File: src/rtl/timer_irq_ctrl_pkg.sv
// Shared constants, APB FSM state type and counter helper for timer_irq_ctrl.
// TIMER_IRQ_PULSE_EN (see timer_irq_ctrl.sv) selects pulse instead of level IRQ.
package timer_irq_ctrl_pkg;

    localparam int unsigned NUM_REGS  = 4;
    localparam int unsigned CNT_WIDTH = 8;

    localparam logic [1:0] IER_OFS    = 2'd0;
    localparam logic [1:0] ISR_OFS    = 2'd1;
    localparam logic [1:0] OVFCNT_OFS = 2'd2;
    localparam logic [1:0] UDFCNT_OFS = 2'd3;

    localparam int unsigned OVF_BIT = 0;
    localparam int unsigned UDF_BIT = 1;

    localparam logic [CNT_WIDTH-1:0] CNT_MAX = '1;

    typedef enum logic [1:0] {
        StIdle   = 2'd0,
        StSetup  = 2'd1,
        StAccess = 2'd2
    } apb_state_e;

    function automatic logic [CNT_WIDTH-1:0] sat_inc(input logic [CNT_WIDTH-1:0] v);
        return (v == CNT_MAX) ? v : v + 1'b1;
    endfunction

endpackage

File: src/rtl/timer_irq_ctrl_irq_event_cnt.sv
// Rising-edge detector plus saturating occurrence counter for one timer event.
// A clear coinciding with an event leaves the count at 1.
module irq_event_cnt
    import timer_irq_ctrl_pkg::*;
(
    input  logic                 PCLK,
    input  logic                 PRESET,
    input  logic                 tmr,
    input  logic                 clr,
    output logic                 evt,
    output logic [CNT_WIDTH-1:0] count
);

    logic                 prev_q;
    logic [CNT_WIDTH-1:0] count_q;
    logic [CNT_WIDTH-1:0] count_d;

    assign evt   = tmr & ~prev_q;
    assign count = count_q;

    always_comb begin
        count_d = count_q;
        if (clr) begin
            count_d = '0;
        end
        if (evt) begin
            count_d = sat_inc(count_d);
        end
    end

    always_ff @(posedge PCLK) begin
        if (PRESET) begin
            prev_q  <= 1'b0;
            count_q <= '0;
        end else begin
            prev_q  <= tmr;
            count_q <= count_d;
        end
    end

endmodule

File: src/rtl/timer_irq_ctrl.sv
// Timer event interrupt controller: APB register slave, pending/enable bits, event counters.
// Define TIMER_IRQ_PULSE_EN to make IRQ a one-cycle pulse on a new enabled pending bit.
module timer_irq_ctrl
    import timer_irq_ctrl_pkg::*;
#(
    parameter int unsigned            ADDR_WIDTH  = 8,
    parameter int unsigned            DATA_WIDTH  = 8,
    parameter int unsigned            WAIT_STATES = 0,
    parameter logic [ADDR_WIDTH-1:0]  BASE_ADDR   = 'h10
) (
    input  logic                  PCLK,
    input  logic                  PRESET,
    input  logic                  PSEL,
    input  logic                  PENABLE,
    input  logic                  PWRITE,
    input  logic [ADDR_WIDTH-1:0] PADDR,
    input  logic [DATA_WIDTH-1:0] PWDATA,
    output logic [DATA_WIDTH-1:0] PRDATA,
    output logic                  PREADY,
    output logic                  PSLVERR,
    input  logic                  TMR_OVF,
    input  logic                  TMR_URF,
    output logic                  IRQ
);

    localparam logic [2:0] WAIT_INIT = 3'(WAIT_STATES);

    apb_state_e            state_q;
    logic [2:0]            wait_q;
    logic                  pready_q;
    logic                  pslverr_q;

    logic [1:0]            ier_q;
    logic [1:0]            isr_q;
    logic [1:0]            isr_d;
    logic                  irq_q;

    logic [ADDR_WIDTH-1:0] addr_ofs;
    logic [1:0]            reg_sel;
    logic                  addr_ok;
    logic                  xfer_done;
    logic                  wr_commit;
    logic [7:0]            reg_rdata;

    logic                  ovf_evt;
    logic                  urf_evt;
    logic                  ovf_clr;
    logic                  urf_clr;
    logic [CNT_WIDTH-1:0]  ovf_cnt;
    logic [CNT_WIDTH-1:0]  urf_cnt;

    logic                  unused_wdata;

    // Offset arithmetic wraps, so addresses below BASE_ADDR fall outside the window too.
    assign addr_ofs  = PADDR - BASE_ADDR;
    assign reg_sel   = addr_ofs[1:0];
    assign addr_ok   = (addr_ofs < ADDR_WIDTH'(NUM_REGS));
    assign xfer_done = pready_q & PSEL & PENABLE;
    assign wr_commit = xfer_done & PWRITE & addr_ok;

    assign ovf_clr = wr_commit && (reg_sel == OVFCNT_OFS);
    assign urf_clr = wr_commit && (reg_sel == UDFCNT_OFS);

    assign unused_wdata = ^PWDATA[DATA_WIDTH-1:2];

    irq_event_cnt u_ovf_cnt (
        .PCLK   (PCLK),
        .PRESET (PRESET),
        .tmr    (TMR_OVF),
        .clr    (ovf_clr),
        .evt    (ovf_evt),
        .count  (ovf_cnt)
    );

    irq_event_cnt u_urf_cnt (
        .PCLK   (PCLK),
        .PRESET (PRESET),
        .tmr    (TMR_URF),
        .clr    (urf_clr),
        .evt    (urf_evt),
        .count  (urf_cnt)
    );

    // New events are OR-ed in after the W1C so a coincident set survives the clear.
    always_comb begin
        isr_d = isr_q;
        if (wr_commit && (reg_sel == ISR_OFS)) begin
            isr_d = isr_q & ~PWDATA[1:0];
        end
        isr_d[OVF_BIT] = isr_d[OVF_BIT] | ovf_evt;
        isr_d[UDF_BIT] = isr_d[UDF_BIT] | urf_evt;
    end

    always_comb begin
        reg_rdata = '0;
        unique case (reg_sel)
            IER_OFS:    reg_rdata = {6'b0, ier_q};
            ISR_OFS:    reg_rdata = {6'b0, isr_q};
            OVFCNT_OFS: reg_rdata = ovf_cnt;
            UDFCNT_OFS: reg_rdata = urf_cnt;
            default:    reg_rdata = '0;
        endcase
    end

    // FSM trails the bus by one cycle: SETUP is the first bus access cycle.
    always_ff @(posedge PCLK) begin
        if (PRESET) begin
            state_q   <= StIdle;
            wait_q    <= '0;
            pready_q  <= 1'b0;
            pslverr_q <= 1'b0;
        end else begin
            pready_q  <= 1'b0;
            pslverr_q <= 1'b0;
            unique case (state_q)
                StIdle: begin
                    if (PSEL && !PENABLE) begin
                        state_q <= StSetup;
                    end
                end
                StSetup: begin
                    state_q <= StAccess;
                    wait_q  <= WAIT_INIT;
                    if (WAIT_INIT == 3'd0) begin
                        pready_q  <= 1'b1;
                        pslverr_q <= ~addr_ok;
                    end
                end
                StAccess: begin
                    if (wait_q == 3'd0) begin
                        state_q <= (PSEL && !PENABLE) ? StSetup : StIdle;
                    end else if (!PSEL) begin
                        state_q <= StIdle;
                    end else begin
                        wait_q <= wait_q - 3'd1;
                        if (wait_q == 3'd1) begin
                            pready_q  <= 1'b1;
                            pslverr_q <= ~addr_ok;
                        end
                    end
                end
                default: state_q <= StIdle;
            endcase
        end
    end

`ifdef TIMER_IRQ_PULSE_EN
    logic [1:0] isr_prev_q;

    always_ff @(posedge PCLK) begin
        if (PRESET) begin
            isr_prev_q <= '0;
            irq_q      <= 1'b0;
        end else begin
            isr_prev_q <= isr_q;
            irq_q      <= |(isr_q & ~isr_prev_q & ier_q);
        end
    end
`else
    always_ff @(posedge PCLK) begin
        if (PRESET) begin
            irq_q <= 1'b0;
        end else begin
            irq_q <= |(isr_q & ier_q);
        end
    end
`endif

    always_ff @(posedge PCLK) begin
        if (PRESET) begin
            ier_q <= '0;
            isr_q <= '0;
        end else begin
            if (wr_commit && (reg_sel == IER_OFS)) begin
                ier_q <= PWDATA[1:0];
            end
            isr_q <= isr_d;
        end
    end

    assign PREADY  = pready_q;
    assign PSLVERR = pslverr_q;
    assign IRQ     = irq_q;
    assign PRDATA  = (pready_q && !pslverr_q && !PWRITE) ? DATA_WIDTH'(reg_rdata) : '0;

endmodule

File: config.mk
export PLATFORM = ihp-sg13g2
export DESIGN_NAME = timer_irq_ctrl
export DESIGN_NICKNAME = d
export VERILOG_FILES = /design/src/rtl/timer_irq_ctrl_pkg.sv /design/src/rtl/timer_irq_ctrl_irq_event_cnt.sv /design/src/rtl/timer_irq_ctrl.sv
export SDC_FILE = /design/constraint.sdc
export NUM_CORES = 1
export LEC_CHECK = 0
export ABC_AREA = 1
export BUFFER_PORTS_ARGS = -buffer_cell sg13g2_buf_2
export CORE_AREA = 20 20 100 103
export DETAILED_ROUTE_END_ITERATION = 7
export DIE_AREA = 0 0 120 123
export MAX_ROUTING_LAYER = Metal4
export PLACE_DENSITY_LB_ADDON = 0.05
export RECOVER_POWER = 50
export SETUP_SLACK_MARGIN = 0.5
export SLEW_MARGIN = 20
export SYNTH_ARGS = -nofsm -noshare
export SYNTH_HDL_FRONTEND = slang
export SYNTH_HIERARCHICAL = 1
export SYNTH_SLANG_ARGS = --single-unit
File: constraint.sdc
create_clock -name PCLK -period 1.3 [get_ports PCLK]
set_input_delay 0.26 -clock PCLK [delete_from_list [all_inputs] [get_ports PCLK]]
set_output_delay 0.26 -clock PCLK [all_outputs]
set_load 0.02 [all_outputs]
File: ihp-sg13g2_excerpts/config.mk
# Excerpt of ihp-sg13g2/config.mk
# The design's config.mk overrides what is set with ?=.
export DONT_USE_CELLS += \
sg13g2_lgcp_1 \
sg13g2_sighold \
sg13g2_slgcp_1 \
sg13g2_dfrbp_2
export IO_PLACER_V ?= Metal2
export IO_PLACER_H ?= Metal3
export MIN_ROUTING_LAYER    ?= Metal2
export MAX_ROUTING_LAYER    ?= Metal5
File: ihp-sg13g2_excerpts/tech.lef
# Excerpt of ihp-sg13g2/lef/sg13g2_tech.lef
LAYER Metal1
  TYPE ROUTING ;
  DIRECTION HORIZONTAL ;
  PITCH 0.42 ;
  WIDTH 0.16 ;
END Metal1
LAYER Metal2
  TYPE ROUTING ;
  DIRECTION VERTICAL ;
  PITCH 0.48 ;
  WIDTH 0.20 ;
END Metal2
LAYER Metal3
  TYPE ROUTING ;
  DIRECTION HORIZONTAL ;
  PITCH 0.42 ;
  WIDTH 0.20 ;
END Metal3
LAYER Metal4
  TYPE ROUTING ;
  DIRECTION VERTICAL ;
  PITCH 0.48 ;
  WIDTH 0.20 ;
END Metal4
LAYER Metal5
  TYPE ROUTING ;
  DIRECTION HORIZONTAL ;
  PITCH 0.42 ;
  WIDTH 0.20 ;
END Metal5
# Excerpt of ihp-sg13g2/lef/sg13g2_stdcell.lef
SITE CoreSite
  CLASS CORE ;
  SIZE 0.48 BY 3.78 ;
END CoreSite
File: ihp-sg13g2_excerpts/setRC.tcl
# Excerpt of ihp-sg13g2/setRC.tcl
# kohm/um and pF/um, for estimates until the routed wires are extracted.
set_layer_rc -layer Metal2 -resistance 2.53519E-03 -capacitance 1.69121E-04
set_layer_rc -layer Metal3 -resistance 1.54329E-03 -capacitance 1.82832E-04
set_layer_rc -layer Metal4 -resistance 6.31424E-04 -capacitance 1.66454E-04
set_layer_rc -layer Metal5 -resistance 6.84051E-04 -capacitance 8.57431E-05
set_wire_rc -signal -resistance 2.07259E-03 -capacitance 1.73072E-04
set_wire_rc -clock -resistance 2.48603E-03 -capacitance 1.44812E-04
File: ihp-sg13g2_excerpts/cells.lib
/* Excerpt of the cell library that the flow read, with its values unchanged. It holds, for a
   selection of cell families, the type with the most instances after synthesis of the first run. It
   also covers part of the worst setup path after layout of the first run. Delay tables are given
   for some arcs of that path. Other cells, attributes and tables are omitted. */
/* ihp-sg13g2/lib/sg13g2_stdcell_typ_1p20V_25C.lib */
library (sg13g2_stdcell_typ_1p20V_25C) {
  delay_model : table_lookup;
  capacitive_load_unit (1,pf);
  leakage_power_unit : "1pW";
  time_unit : "1ns";
  voltage_unit : "1V";
  input_threshold_pct_fall : 50;
  input_threshold_pct_rise : 50;
  nom_temperature : 25;
  nom_voltage : 1.2;
  output_threshold_pct_fall : 50;
  output_threshold_pct_rise : 50;
  slew_lower_threshold_pct_fall : 20;
  slew_lower_threshold_pct_rise : 20;
  slew_upper_threshold_pct_fall : 80;
  slew_upper_threshold_pct_rise : 80;
  operating_conditions (sg13g2_stdcell_typ_1p20V_25C) {
    process : 1;
    temperature : 25;
    voltage : 1.2;
  }
  lu_table_template (TIMING_DELAY_7x7ds1) {
    variable_1 : input_net_transition;
    variable_2 : total_output_net_capacitance;
  }
  cell (sg13g2_buf_1) {
    area : 7.2576;
    pin (X) {
      direction : "output";
      function : "A";
      max_capacitance : 0.3;
      timing () {
        related_pin : "A";
        timing_sense : positive_unate;
        timing_type : combinational;
        cell_rise (TIMING_DELAY_7x7ds1) {
          index_1 ("0.0186, 0.0966, 0.174, 0.3294, 0.6408, 1.263, 2.5074");
          index_2 ("0.001, 0.0234, 0.039, 0.0648, 0.108, 0.18, 0.3");
          values ( \
            "0.0497009, 0.115315, 0.158891, 0.230819, 0.350969, 0.551218, 0.884669", \
            "0.0829743, 0.149228, 0.192875, 0.26469, 0.385024, 0.585176, 0.91895", \
            "0.103788, 0.170779, 0.214343, 0.286279, 0.406452, 0.606907, 0.940268", \
            "0.132908, 0.202704, 0.246186, 0.317797, 0.437829, 0.63809, 0.971759", \
            "0.172056, 0.249008, 0.292117, 0.363637, 0.483223, 0.683356, 1.01661", \
            "0.224761, 0.315172, 0.358203, 0.429152, 0.5489, 0.747993, 1.08054", \
            "0.295565, 0.406667, 0.45348, 0.525325, 0.64542, 0.845755, 1.1786" \
          );
        }
      }
    }
    pin (A) {
      direction : "input";
      capacitance : 0.00226339;
      rise_capacitance : 0.00229273;
      fall_capacitance : 0.00223405;
    }
  }
  cell (sg13g2_dfrbpq_1) {
    area : 48.9888;
    cell_leakage_power : 510.516;
    pin (Q) {
      direction : "output";
      function : "IQ";
      max_capacitance : 0.3;
    }
    pin (CLK) {
      direction : "input";
      capacitance : 0.00276968;
      rise_capacitance : 0.00296935;
      fall_capacitance : 0.00253673;
    }
    pin (D) {
      direction : "input";
      capacitance : 0.00141962;
      rise_capacitance : 0.00140953;
      fall_capacitance : 0.00142972;
    }
    pin (RESET_B) {
      direction : "input";
      capacitance : 0.00508666;
      rise_capacitance : 0.00509659;
      fall_capacitance : 0.00507838;
    }
    ff (IQ,IQN) {
      clear : "RESET_B'";
      clocked_on : "CLK";
      next_state : "D";
    }
  }
  cell (sg13g2_inv_1) {
    area : 5.4432;
    cell_leakage_power : 63.0032;
    pin (Y) {
      direction : "output";
      function : "!(A)";
      max_capacitance : 0.3;
    }
    pin (A) {
      direction : "input";
      capacitance : 0.00286745;
      rise_capacitance : 0.0029192;
      fall_capacitance : 0.00281571;
    }
  }
  cell (sg13g2_nand2_1) {
    area : 7.2576;
    cell_leakage_power : 81.2456;
    pin (Y) {
      direction : "output";
      function : "!(A*B)";
      max_capacitance : 0.3;
    }
    pin (A) {
      direction : "input";
      capacitance : 0.00288593;
      rise_capacitance : 0.00292764;
      fall_capacitance : 0.00284422;
    }
    pin (B) {
      direction : "input";
      capacitance : 0.00297812;
      rise_capacitance : 0.00309603;
      fall_capacitance : 0.0028602;
    }
  }
  cell (sg13g2_nand4_1) {
    area : 10.8864;
    pin (Y) {
      direction : "output";
      function : "!(A*B*C*D)";
      max_capacitance : 0.3;
      timing () {
        related_pin : "B";
        timing_sense : negative_unate;
        timing_type : combinational;
        cell_rise (TIMING_DELAY_7x7ds1) {
          index_1 ("0.0186, 0.0966, 0.174, 0.3294, 0.6408, 1.263, 2.5074");
          index_2 ("0.001, 0.0234, 0.039, 0.0648, 0.108, 0.18, 0.3");
          values ( \
            "0.0312434, 0.0946567, 0.137975, 0.210129, 0.329152, 0.528686, 0.860693", \
            "0.059887, 0.138172, 0.182566, 0.254297, 0.374038, 0.57377, 0.905449", \
            "0.0758231, 0.173476, 0.222421, 0.296577, 0.416669, 0.615867, 0.947887", \
            "0.0962333, 0.228698, 0.289446, 0.3749, 0.502147, 0.703886, 1.03609", \
            "0.121581, 0.309181, 0.391028, 0.501839, 0.654373, 0.874783, 1.21514", \
            "0.147528, 0.412491, 0.529128, 0.678987, 0.884307, 1.15649, 1.54115", \
            "0.16614, 0.536214, 0.705146, 0.924847, 1.20701, 1.57712, 2.06782" \
          );
        }
      }
    }
    pin (A) {
      direction : "input";
      capacitance : 0.00287103;
      rise_capacitance : 0.00290247;
      fall_capacitance : 0.00283958;
    }
    pin (B) {
      direction : "input";
      capacitance : 0.00301034;
      rise_capacitance : 0.00310698;
      fall_capacitance : 0.00291369;
    }
    pin (C) {
      direction : "input";
      capacitance : 0.00302907;
      rise_capacitance : 0.00313842;
      fall_capacitance : 0.00291972;
    }
    pin (D) {
      direction : "input";
      capacitance : 0.00299934;
      rise_capacitance : 0.00312127;
      fall_capacitance : 0.00287742;
    }
  }
  cell (sg13g2_nor2_1) {
    area : 7.2576;
    cell_leakage_power : 82.9235;
    pin (Y) {
      direction : "output";
      function : "!(A+B)";
      max_capacitance : 0.3;
    }
    pin (A) {
      direction : "input";
      capacitance : 0.00304068;
      rise_capacitance : 0.00301218;
      fall_capacitance : 0.00306918;
    }
    pin (B) {
      direction : "input";
      capacitance : 0.00291906;
      rise_capacitance : 0.00299277;
      fall_capacitance : 0.00284534;
    }
  }
}
* Cells and area after synthesis of the first run, for the excerpt's cell types *
instances and area
  cell              count  area of all instances (sq um)
  dfrbpq_1          30     1469.7
  nor2_1            30     217.7
  inv_1             28     152.4
  nand2_1           26     188.7
  nand4_1           6      65.3
  buf_1             2      14.5
  other types (19)  94     950.3
  all cells         216    3058.6

* Worst setup path after layout of the first run, arc by arc *
Extracted parasitics: loads include the wires, and delays are computed at the effective capacitance, not at the whole load.

launch
  path type = flip-flop to flip-flop
  clock arrival at the launching flip-flop = 0.2174 ns

arcs
  cell      timing arc  edge in and out  wire delay to the input (ns)  input slew (ns)  fanout  load (pF)  cell delay (ns)
  dfrbpq_1  CLK -> Q    rise -> rise     0.0000                        0.0341           3       0.0146     0.2032
  nand2_2   A -> Y      rise -> fall     0.0002                        0.0675           1       0.0056     0.0521
  nor2_1    B -> Y      fall -> rise     0.0001                        0.0372           2       0.0094     0.0916
  nand2_2   A -> Y      rise -> fall     0.0001                        0.0944           3       0.0195     0.0967
  nor2_2    B -> Y      fall -> rise     0.0002                        0.0784           3       0.0214     0.1182
  inv_4     A -> Y      rise -> fall     0.0002                        0.1099           3       0.0146     0.0466
  nand2_2   A -> Y      fall -> rise     0.0001                        0.0312           3       0.0170     0.0478
  buf_1     A -> X      rise -> rise     0.0002                        0.0499           1       0.0062     0.0785
  nor2_2    B -> Y      rise -> fall     0.0000                        0.0354           3       0.0165     0.0462
  nand4_1   B -> Y      fall -> rise     0.0001                        0.0482           1       0.0044     0.0525
  buf_4     A -> X      rise -> rise     0.0000                        0.0451           6       0.0443     0.1204
  a21oi_2   A1 -> Y     rise -> fall     0.0005                        0.0594           1       0.0093     0.0695

at the end point
  data arrival time = 1.2426 ns
  data required time = 1.3979 ns
  path slack = 0.1553 ns

==> impl_metrics.toml, run 1 <==
[global_route]
grt.total_usage = 0.0808
grt_max_degree = 9
grt_pass1_wl_um = 9530
grt_pass1_vias = 1658
antenna_found_initial = 0
grt-ovfl-total = 0

[clock_network]
clock_path_buffers = 2
cts-hold-fix-buffers = 0
cts_tree = "done"
cts.htree.levels = 3
clkSinkCount = 30
cts_buffers = 9
cts-root-buf = "buf_4"
path_clk_slew_ps = 40
worstSkewPairLatency_ps = 220

[finish]
final_cell_mix = "buf_1, tiehi, dfrbpq_1"
num-nets-final = 341
diodes = 0
drive_gt1_frac = 0.299
instances_no_fill = 318
area_delta_synth_final_pct = 34.7
fill_cells = 358
layout_commonest_cell = "buf_1"

[worst_setup_path]
crit_buf_inv = 3
cp_max_fo = 6
crit_path_max_incr_delay_ps = 200
critPathLaunchType = "flip-flop"
worst_setup_path_end_kind = "flip-flop"
slowest_stage = "dfrbpq_1"
cp_common_cell = "nand2_2"
path_cells = "nand2_2, nor2_1, nand2_2, nor2_2, inv_4, nand2_2, buf_1, nor2_2, nand4_1, buf_4, a21oi_2"
crit_family = "simple AND/OR/NAND/NOR gates"
crit_type = "reg2reg"
cp_data_arrival_time_ps = 1240
crit_required_ps = 1400

[timing]
rsz0062_at_grt = "true"
setup_viol = 0
setup_tns_ps = 0
final_hold_viol_count = 0
setup_slack_ps = 155
max_freq_mhz = 874
fin_crit_sh = 0.881
whs_ps = 205
timing.slew.headroom = 0.913
drv_slew = 0
drv_fanout = 0
worst_pin_slew_ps = 219
finClkSkew_ps = 4.66
fin_crit_ps = 1140

[route]
viasPerCell = 5.14
wl_per_cell_um = 18.7
postRouteAntennaNets = 0
drt-pass1-iter-count = 4
drt_wl_total_um = 5930
vias = 1634
drcViolationCount = 0
initialDrtViolationCount = 56

[yosys]
synth-seq-cells = 30
synth.distinct_cells = 25
yosysSeqAreaShare = 0.481
synth_area_per_cell_um2 = 14.2
yosys_warnings = 5
netlist_area_um2 = 3060
postSynthCellCount = 216

[die]
dieWidth_um = 120
core_area_um2 = 6330
num_tap_cells = 0
fp-row-count = 21
design.die.area_um2 = 14800
die_h_um = 123
start_util = 0.484
pin_count = 34

[hold_path]
hold_class = "in2reg"

[status]
status = "finished, final reports clean"

[place]
hpwl_um = 4450
place.port_buffers = 27
pre_cts_ws_ps = -47.6
dp.cells = 285
gp_congestion = 0.579

[power]
p_leak_uw = 0.151
ir_worst_vdd_uv = 6430
power_density_nw_per_um2 = 455

[flow_run]
cap_violations = 0
[state kept, by name (all words and copies together), names as in the netlist]
| signal | flops |
|---|---|
| u_ovf_cnt/count | 8 |
| state_q | 2 |
| PREADY | 1 |
| ier_q | 2 |
| wait_q | 3 |
| u_ovf_cnt/prev_q | 1 |
| isr_q | 2 |
| IRQ | 1 |
| PSLVERR | 1 |
| u_urf_cnt/prev_q | 1 |
| u_urf_cnt/count | 8 |
[stage by stage]
stage,power [µW],utilization,instance area [µm²]
after floorplan,1360,-,3350
after global placement,1400,0.591,3740
after detailed placement,1410,0.591,3740
after CTS,1890,0.637,4030
after global routing,1950,0.651,4120
final,1880,0.651,4120
[where the power goes]
group,internal (µW),switching [µW]
registers,1270,10.5
logic,44.8,70.7
clock network,257,220
[cell usage after synthesis, drive strengths merged]
library cell	instances	share of area
inv	34	0.068
nor2	33	0.082
dfrbpq	30	0.48
nand2	30	0.076
a21oi	25	0.076
a22oi	13	0.046
nand3	7	0.021
nor3	7	0.028
o21ai	7	0.021
nand2b	6	0.018
nand4	6	0.021
nor2b	6	0.020
tiehi	3	0.0071
xnor2	3	0.014
buf	2	0.0047
xor2	2	0.0095
nand3b	1	0.0042
nor4	1	0.0036
[layout make-up]
| class | count | area, µm² | area share |
|---|---|---|---|
| sequential | 30 | 1470 | 0.357 |
| multi-input combinational | 147 | 1470 | 0.357 |
| timing repair buffer | 66 | 572 | 0.139 |
| inverter | 34 | 249 | 0.0603 |
| tie | 30 | 218 | 0.0528 |
| clock buffer | 9 | 131 | 0.0317 |
| clock inverter | 2 | 10.9 | 0.00264 |
[worst reg2reg max path: stages, from the launching register on]
cell and delay (ps):
dfrbpq_1 200, nand2_2 50, nor2_1 90, nand2_2 100
nor2_2 120, inv_4 50, nand2_2 50, buf_1 80
nor2_2 50, nand4_1 50, buf_4 120, a21oi_2 70
[what timing repair did]
| action | in CTS | in global routing |
|---|---|---|
| pin swaps | 15 | 13 |
| cloned | 0 | 0 |
| setup buffers | 9 | 13 |
| resized for setup | 21 | 13 |
| endpoints found under the setup margin | 31 | 36 |
| hold endpoints to repair | 0 | 0 |
[per-layer routing]
metal / share of wire / wire length (µm) / GRT usage / vias to the layer above
Metal1: - / - / - / 909
Metal2: 0.56 / 3340 / 0.152 / 706
Metal3: 0.42 / 2480 / 0.0882 / 19
Metal4: 0.020 / 116 / 0 / 0
Metal5: 0 / 0 / - / -
[path summary, 6_finish.rpt]
kind | to | depth (start not counted) | slack (ps) | from
worst max-delay path | u_urf_cnt/count[3] | 11 | 160 | PREADY
worst min-delay path | u_urf_cnt/prev_q | 3 | 200 | TMR_URF
worst max register to register | u_urf_cnt/count[3] | 11 | 160 | PREADY
worst min register to register | wait_q[2] | 2 | 300 | wait_q[2]
[cell families (layout without fill, tap and decap cells)]
| logic type | after synthesis | in the layout | share of synthesized area |
|---|---|---|---|
| simple gates | 97 | 97 | 0.273 |
| compound gates | 45 | 45 | 0.143 |
| buf+inv | 36 | 111 | 0.0724 |
| flops | 30 | 30 | 0.481 |
| xor+xnor | 5 | 5 | 0.0237 |
| other cells | 3 | 30 | 0.00712 |
(Power assumes the default switching activity.)
==> run 2, diff against run 1 <==
--- a/config.mk
+++ b/config.mk
@@ -13,6 +13,7 @@
 export MAX_ROUTING_LAYER = Metal4
 export PLACE_DENSITY_LB_ADDON = 0.05
 export RECOVER_POWER = 50
+export REMOVE_ABC_BUFFERS = 1
 export SETUP_SLACK_MARGIN = 0.5
 export SLEW_MARGIN = 20
 export SYNTH_ARGS = -nofsm -noshare
==> run 2 against run 1 <==
Combinational power is 5% higher. Design area is 4.8% higher. Critical path depth is 1 higher. Clock skew is 0.92 ps lower.
==> impl_metrics.toml, run 2 (synthesis results as in run 1) <==
[status]
status = "finished, final reports clean"

[hold_path]
worstHoldStart = "TMR_URF"
hold_class = "in2reg"

[power]
combPwrFrac = 0.065
ir_worst_vdd_uv = 3820
p_sw_uw = 310
p_clk_frac = 0.256
finalPower_uw = 1890
switching_share = 0.164
seq_power_share = 0.679
cell_internal_pwr_uw = 1580
p_leak_uw = 0.148
power_density_nw_per_um2 = 438

[die]
fp-row-count = 21
dieWidth_um = 120
design.die.area_um2 = 14800
start_util = 0.484
pin_count = 34
num_tap_cells = 0
die_h_um = 123
core_area_um2 = 6330

[worst_setup_path]
crit_required_ps = 1410
cp_data_arrival_time_ps = 1270
critPathLaunch = "PREADY"
critPathLaunchType = "flip-flop"
cp_max_fo = 4
worst_setup_path_end_kind = "flip-flop"
r2r_start = "PREADY"
crit_type = "reg2reg"

[route]
drt_wl_total_um = 6160
vias = 1651
drt-pass1-iter-count = 4
postRouteAntennaNets = 0
viasPerCell = 5.03
initialDrtViolationCount = 72
drcViolationCount = 0
wl_per_cell_um = 18.8

[global_route]
grt.total_usage = 0.0815
grt_pass1_vias = 1630
antenna_found_initial = 0
grt_max_degree = 9
grt-ovfl-total = 0
grt_pass1_wl_um = 9620

[timing]
setup_slack_ps = 146
fin_crit_ps = 1150
finClkSkew_ps = 3.74
setup_viol = 0
worst_pin_slew_ps = 245
max_freq_mhz = 867
rsz0062_at_grt = "true"
drv_fanout = 0
final_hold_viol_count = 0
timing.slew.headroom = 0.902
fin_crit_sh = 0.888
whs_ps = 198
drv_slew = 0

[clock_network]
path_clk_slew_ps = 40
cts_tree = "done"
clkSinkCount = 30
cts_buffers = 9
worstSkewPairLatency_ps = 230
cts-root-buf = "buf_4"
cts.htree.levels = 3
clock_path_buffers = 2

[finish]
layout_commonest_cell = "buf_1"
final_cell_mix = "buf_1, tiehi, dfrbpq_1"
diodes = 0
drive_gt1_frac = 0.311
area_delta_synth_final_pct = 41.2
fin_util = 0.683
num-nets-final = 351
fill_cells = 337
instances_no_fill = 328

[place]
dp.cells = 292
hpwl_um = 4330
pre_cts_ws_ps = -152
place.port_buffers = 27
gp_congestion = 0.573

[flow_run]
cap_violations = 0
-- run 2: cell type report --
type                    instances  area, µm²  area share
multi-input cells             147       1470       0.341
flip-flops and latches         30       1470       0.341
repair buffers                 76        795       0.184
inverters                      34        220      0.0508
tie cells                      30        218      0.0504
clock buffers                   9        131      0.0303
clock inverters                 2       10.9     0.00252
-- run 2: worst paths after layout --
kind	endpoint	slack [ps]	depth (start not counted)
max	u_urf_cnt/count[6]	150	12
min	u_urf_cnt/prev_q	200	3
max reg2reg	u_urf_cnt/count[6]	150	12
min reg2reg	state_q[0]	270	1
-- run 2: timing repair --
item | CTS | global route
setup buffers | 16 | 9
pin swaps | 21 | 19
resized for setup | 39 | 32
hold buffers | 0 | 0
endpoints found under the setup margin | 32 | 35
-- run 2: power groups by stage --
stage / sequential [µW] / combinational (µW) / clock (µW)
5_1_grt: 1280 / 136 / 539
3_5_place_dp: 1300 / 99.5 / 0
6_report: 1280 / 122 / 484
3_3_place_gp: 1300 / 98.6 / 0
4_1_cts: 1280 / 110 / 498
2_1_floorplan: 1290 / 56.6 / 0
-- run 2: through the flow --
stage / cell area (µm²) / TNS (ps)
detailed placement: 3660 / -1270
floorplan: 3240 / 0
CTS: 4110 / 0
global placement: 3660 / -1190
global route: 4320 / 0
finish: 4320 / 0
-- run 2: routing by layer --
metal   vias to the layer above  track usage  wire [µm]
Metal1                      922            -          -
Metal2                      705        0.160       3630
Metal3                       24       0.0835       2410
Metal4                        0            0        119
Metal5                        -            -          0
-- run 2: worst max-delay path, cell delays in order (launching register included) --
cell and delay (ps):
dfrbpq_1 200, nand2_2 40, nor2_2 40, nand2_2 50, nor2_2 50, buf_1 70
buf_2 80, nor2_2 90, nand4_1 200, inv_1 90, nor2_2 40, nor2_1 60
nor2b_1 30
==> run 3, diff against run 2 <==
--- a/config.mk
+++ b/config.mk
@@ -6,10 +6,10 @@
 export NUM_CORES = 1
 export LEC_CHECK = 0
 export ABC_AREA = 1
-export BUFFER_PORTS_ARGS = -buffer_cell sg13g2_buf_2
-export CORE_AREA = 20 20 100 103
+export BUFFER_PORTS_ARGS = -buffer_cell sg13g2_buf_4
+export CORE_AREA = 20 20 120 113
 export DETAILED_ROUTE_END_ITERATION = 7
-export DIE_AREA = 0 0 120 123
+export DIE_AREA = 0 0 140 133
 export MAX_ROUTING_LAYER = Metal4
 export PLACE_DENSITY_LB_ADDON = 0.05
 export RECOVER_POWER = 50
==> run 3 against run 2 <==
Global-route usage is 1.4 points lower. Clock skew is 0.77 ps higher. Clock power is 0.8% lower. Combinational power is 4% higher. Sequential power hardly changed. Critical endpoint is now PRDATA[2]. Via count is 0.67% higher. Power hardly changed. Fmax is 0.70% lower. Largest cell class is now flip-flops and latches.
==> impl_metrics.toml, run 3 (synthesis results as in run 1) <==
[status]
status = "finished, final reports clean"

[die]
design.die.area_um2 = 18600
fp-row-count = 23
die_h_um = 133
core_area_um2 = 8680
num_tap_cells = 0
pin_count = 34
start_util = 0.352
dieWidth_um = 140

[timing]
finClkSkew_ps = 4.51
fin_crit_sh = 0.894
max_freq_mhz = 861
timing.slew.headroom = 0.909
drv_fanout = 0
worst_pin_slew_ps = 229
setup_viol = 0
final_hold_viol_count = 0
fin_crit_ps = 1160
drv_slew = 0
rsz0062_at_grt = "true"
setup_tns_ps = 0

[clock_network]
path_clk_slew_ps = 40
clock_path_buffers = 2
cts-root-buf = "buf_4"
worstSkewPairLatency_ps = 220
clkSinkCount = 30
cts_buffers = 9
cts_tree = "done"
cts.htree.levels = 3
cts-hold-fix-buffers = 0

[worst_setup_path]
cp_data_arrival_time_ps = 900
critPathLaunchType = "flip-flop"
cp_max_fo = 8
crit_path_max_incr_delay_ps = 190
crit_family = "buffers and inverters"
worst_setup_path_end_kind = "primary output"
r2r_start = "PREADY"
slowest_stage = "dfrbpq_2"
crit_type = "reg2out"
cp_common_cell = "buf_4"
crit_required_ps = 1040
critPathLaunch = "PREADY"
path_cells = "buf_1, nand3b_1, buf_4, nor2_1, buf_4"
crit_buf_inv = 3
path_depth = 5
rr_worst_depth = 11

[route]
drt_wl_total_um = 6100
initialDrtViolationCount = 34
wl_per_cell_um = 18.0
viasPerCell = 4.90
vias = 1662
drt-pass1-iter-count = 4
postRouteAntennaNets = 0
drcViolationCount = 0

[finish]
fill_cells = 533
num-nets-final = 362
layout_commonest_cell = "buf_1"
fin_util = 0.508
area_delta_synth_final_pct = 44.2
diodes = 0
final_cell_mix = "buf_1, tiehi, buf_4"
drive_gt1_frac = 0.283

[place]
place.port_buffers = 27
gp_congestion = 0.567
hpwl_um = 4590

[power]
p_clk_frac = 0.254
p_sw_uw = 302
power_density_nw_per_um2 = 428
seq_power_share = 0.679
ir_worst_vdd_uv = 3930
cell_internal_pwr_uw = 1590
p_leak_uw = 0.287
switching_share = 0.160
combPwrFrac = 0.067

[hold_path]
min_path_cells = 3
hold_class = "in2reg"
worstHoldStart = "TMR_URF"

[flow_run]
cap_violations = 0

[global_route]
antenna_found_initial = 0
grt.total_usage = 0.0676
grt-ovfl-total = 0
grt_max_degree = 9
grt_pass1_vias = 1732
grt_pass1_wl_um = 9960
==> run 3: worst reg2reg max path: stages (launching register included) <==
cell      delay (ps)
dfrbpq_2         190
nand2_2           40
nor2_2            80
nand2_2           80
nor2_1           150
inv_4             50
nand2_1           60
buf_1             90
nor2_2            40
nand4_1           50
buf_4            120
a21oi_2           60
==> run 3: worst paths after layout <==
kind         slack [ps]                 end
min reg2reg         300           wait_q[2]
max reg2reg         150  u_ovf_cnt/count[5]
min                 200    u_urf_cnt/prev_q
max                 140           PRDATA[2]
==> run 3: repair_timing <==
item | CTS | global route
gates resized for setup | 35 | 21
endpoints found under the setup margin | 32 | 35
setup buffers | 24 | 11
pin swaps | 28 | 20
==> run 3: per-layer routing <==
layer | up-vias | share of wire | wire [µm] | global-route usage
Metal4 | 0 | 0.029 | 178 | 0.00151
Metal3 | 24 | 0.39 | 2400 | 0.0715
Metal2 | 691 | 0.58 | 3520 | 0.128
Metal1 | 947 | - | - | -
Metal5 | - | 0 | 0 | -
==> run 3: per-stage QoR <==
stage / hold WS (ps) / total power, µW / cells / cell area [µm²] / setup slack, ps
6_report: 201 / 1890 / 339 / 4410 / 138
5_1_grt: 184 / 1970 / 339 / 4410 / 43.1
4_1_cts: 187 / 1910 / 328 / 4310 / 185
3_5_place_dp: 297 / 1410 / 293 / 3820 / -159
3_3_place_gp: 288 / 1410 / 293 / 3820 / -145
2_1_floorplan: 274 / 1350 / 241 / 3240 / 94.1
==> run 3: cell type report <==
cell class                      count  area (µm²)  share of cell area
Clock inverter                      2        10.9             0.00247
Timing Repair Buffer               87         918               0.208
Clock buffer                        9         131              0.0296
Multi-Input combinational cell    147        1450               0.329
Sequential cell                    30        1470               0.334
Inverter                           34         212              0.0481
Tie cell                           30         218              0.0493
==> run 3: power by group through the flow <==
stage	clock network [µW]	logic, µW	registers (µW)
3_5_place_dp	0	113	1300
4_1_cts	503	123	1280
2_1_floorplan	0	56.6	1290
5_1_grt	542	143	1280
6_report	480	127	1280
3_3_place_gp	0	112	1300
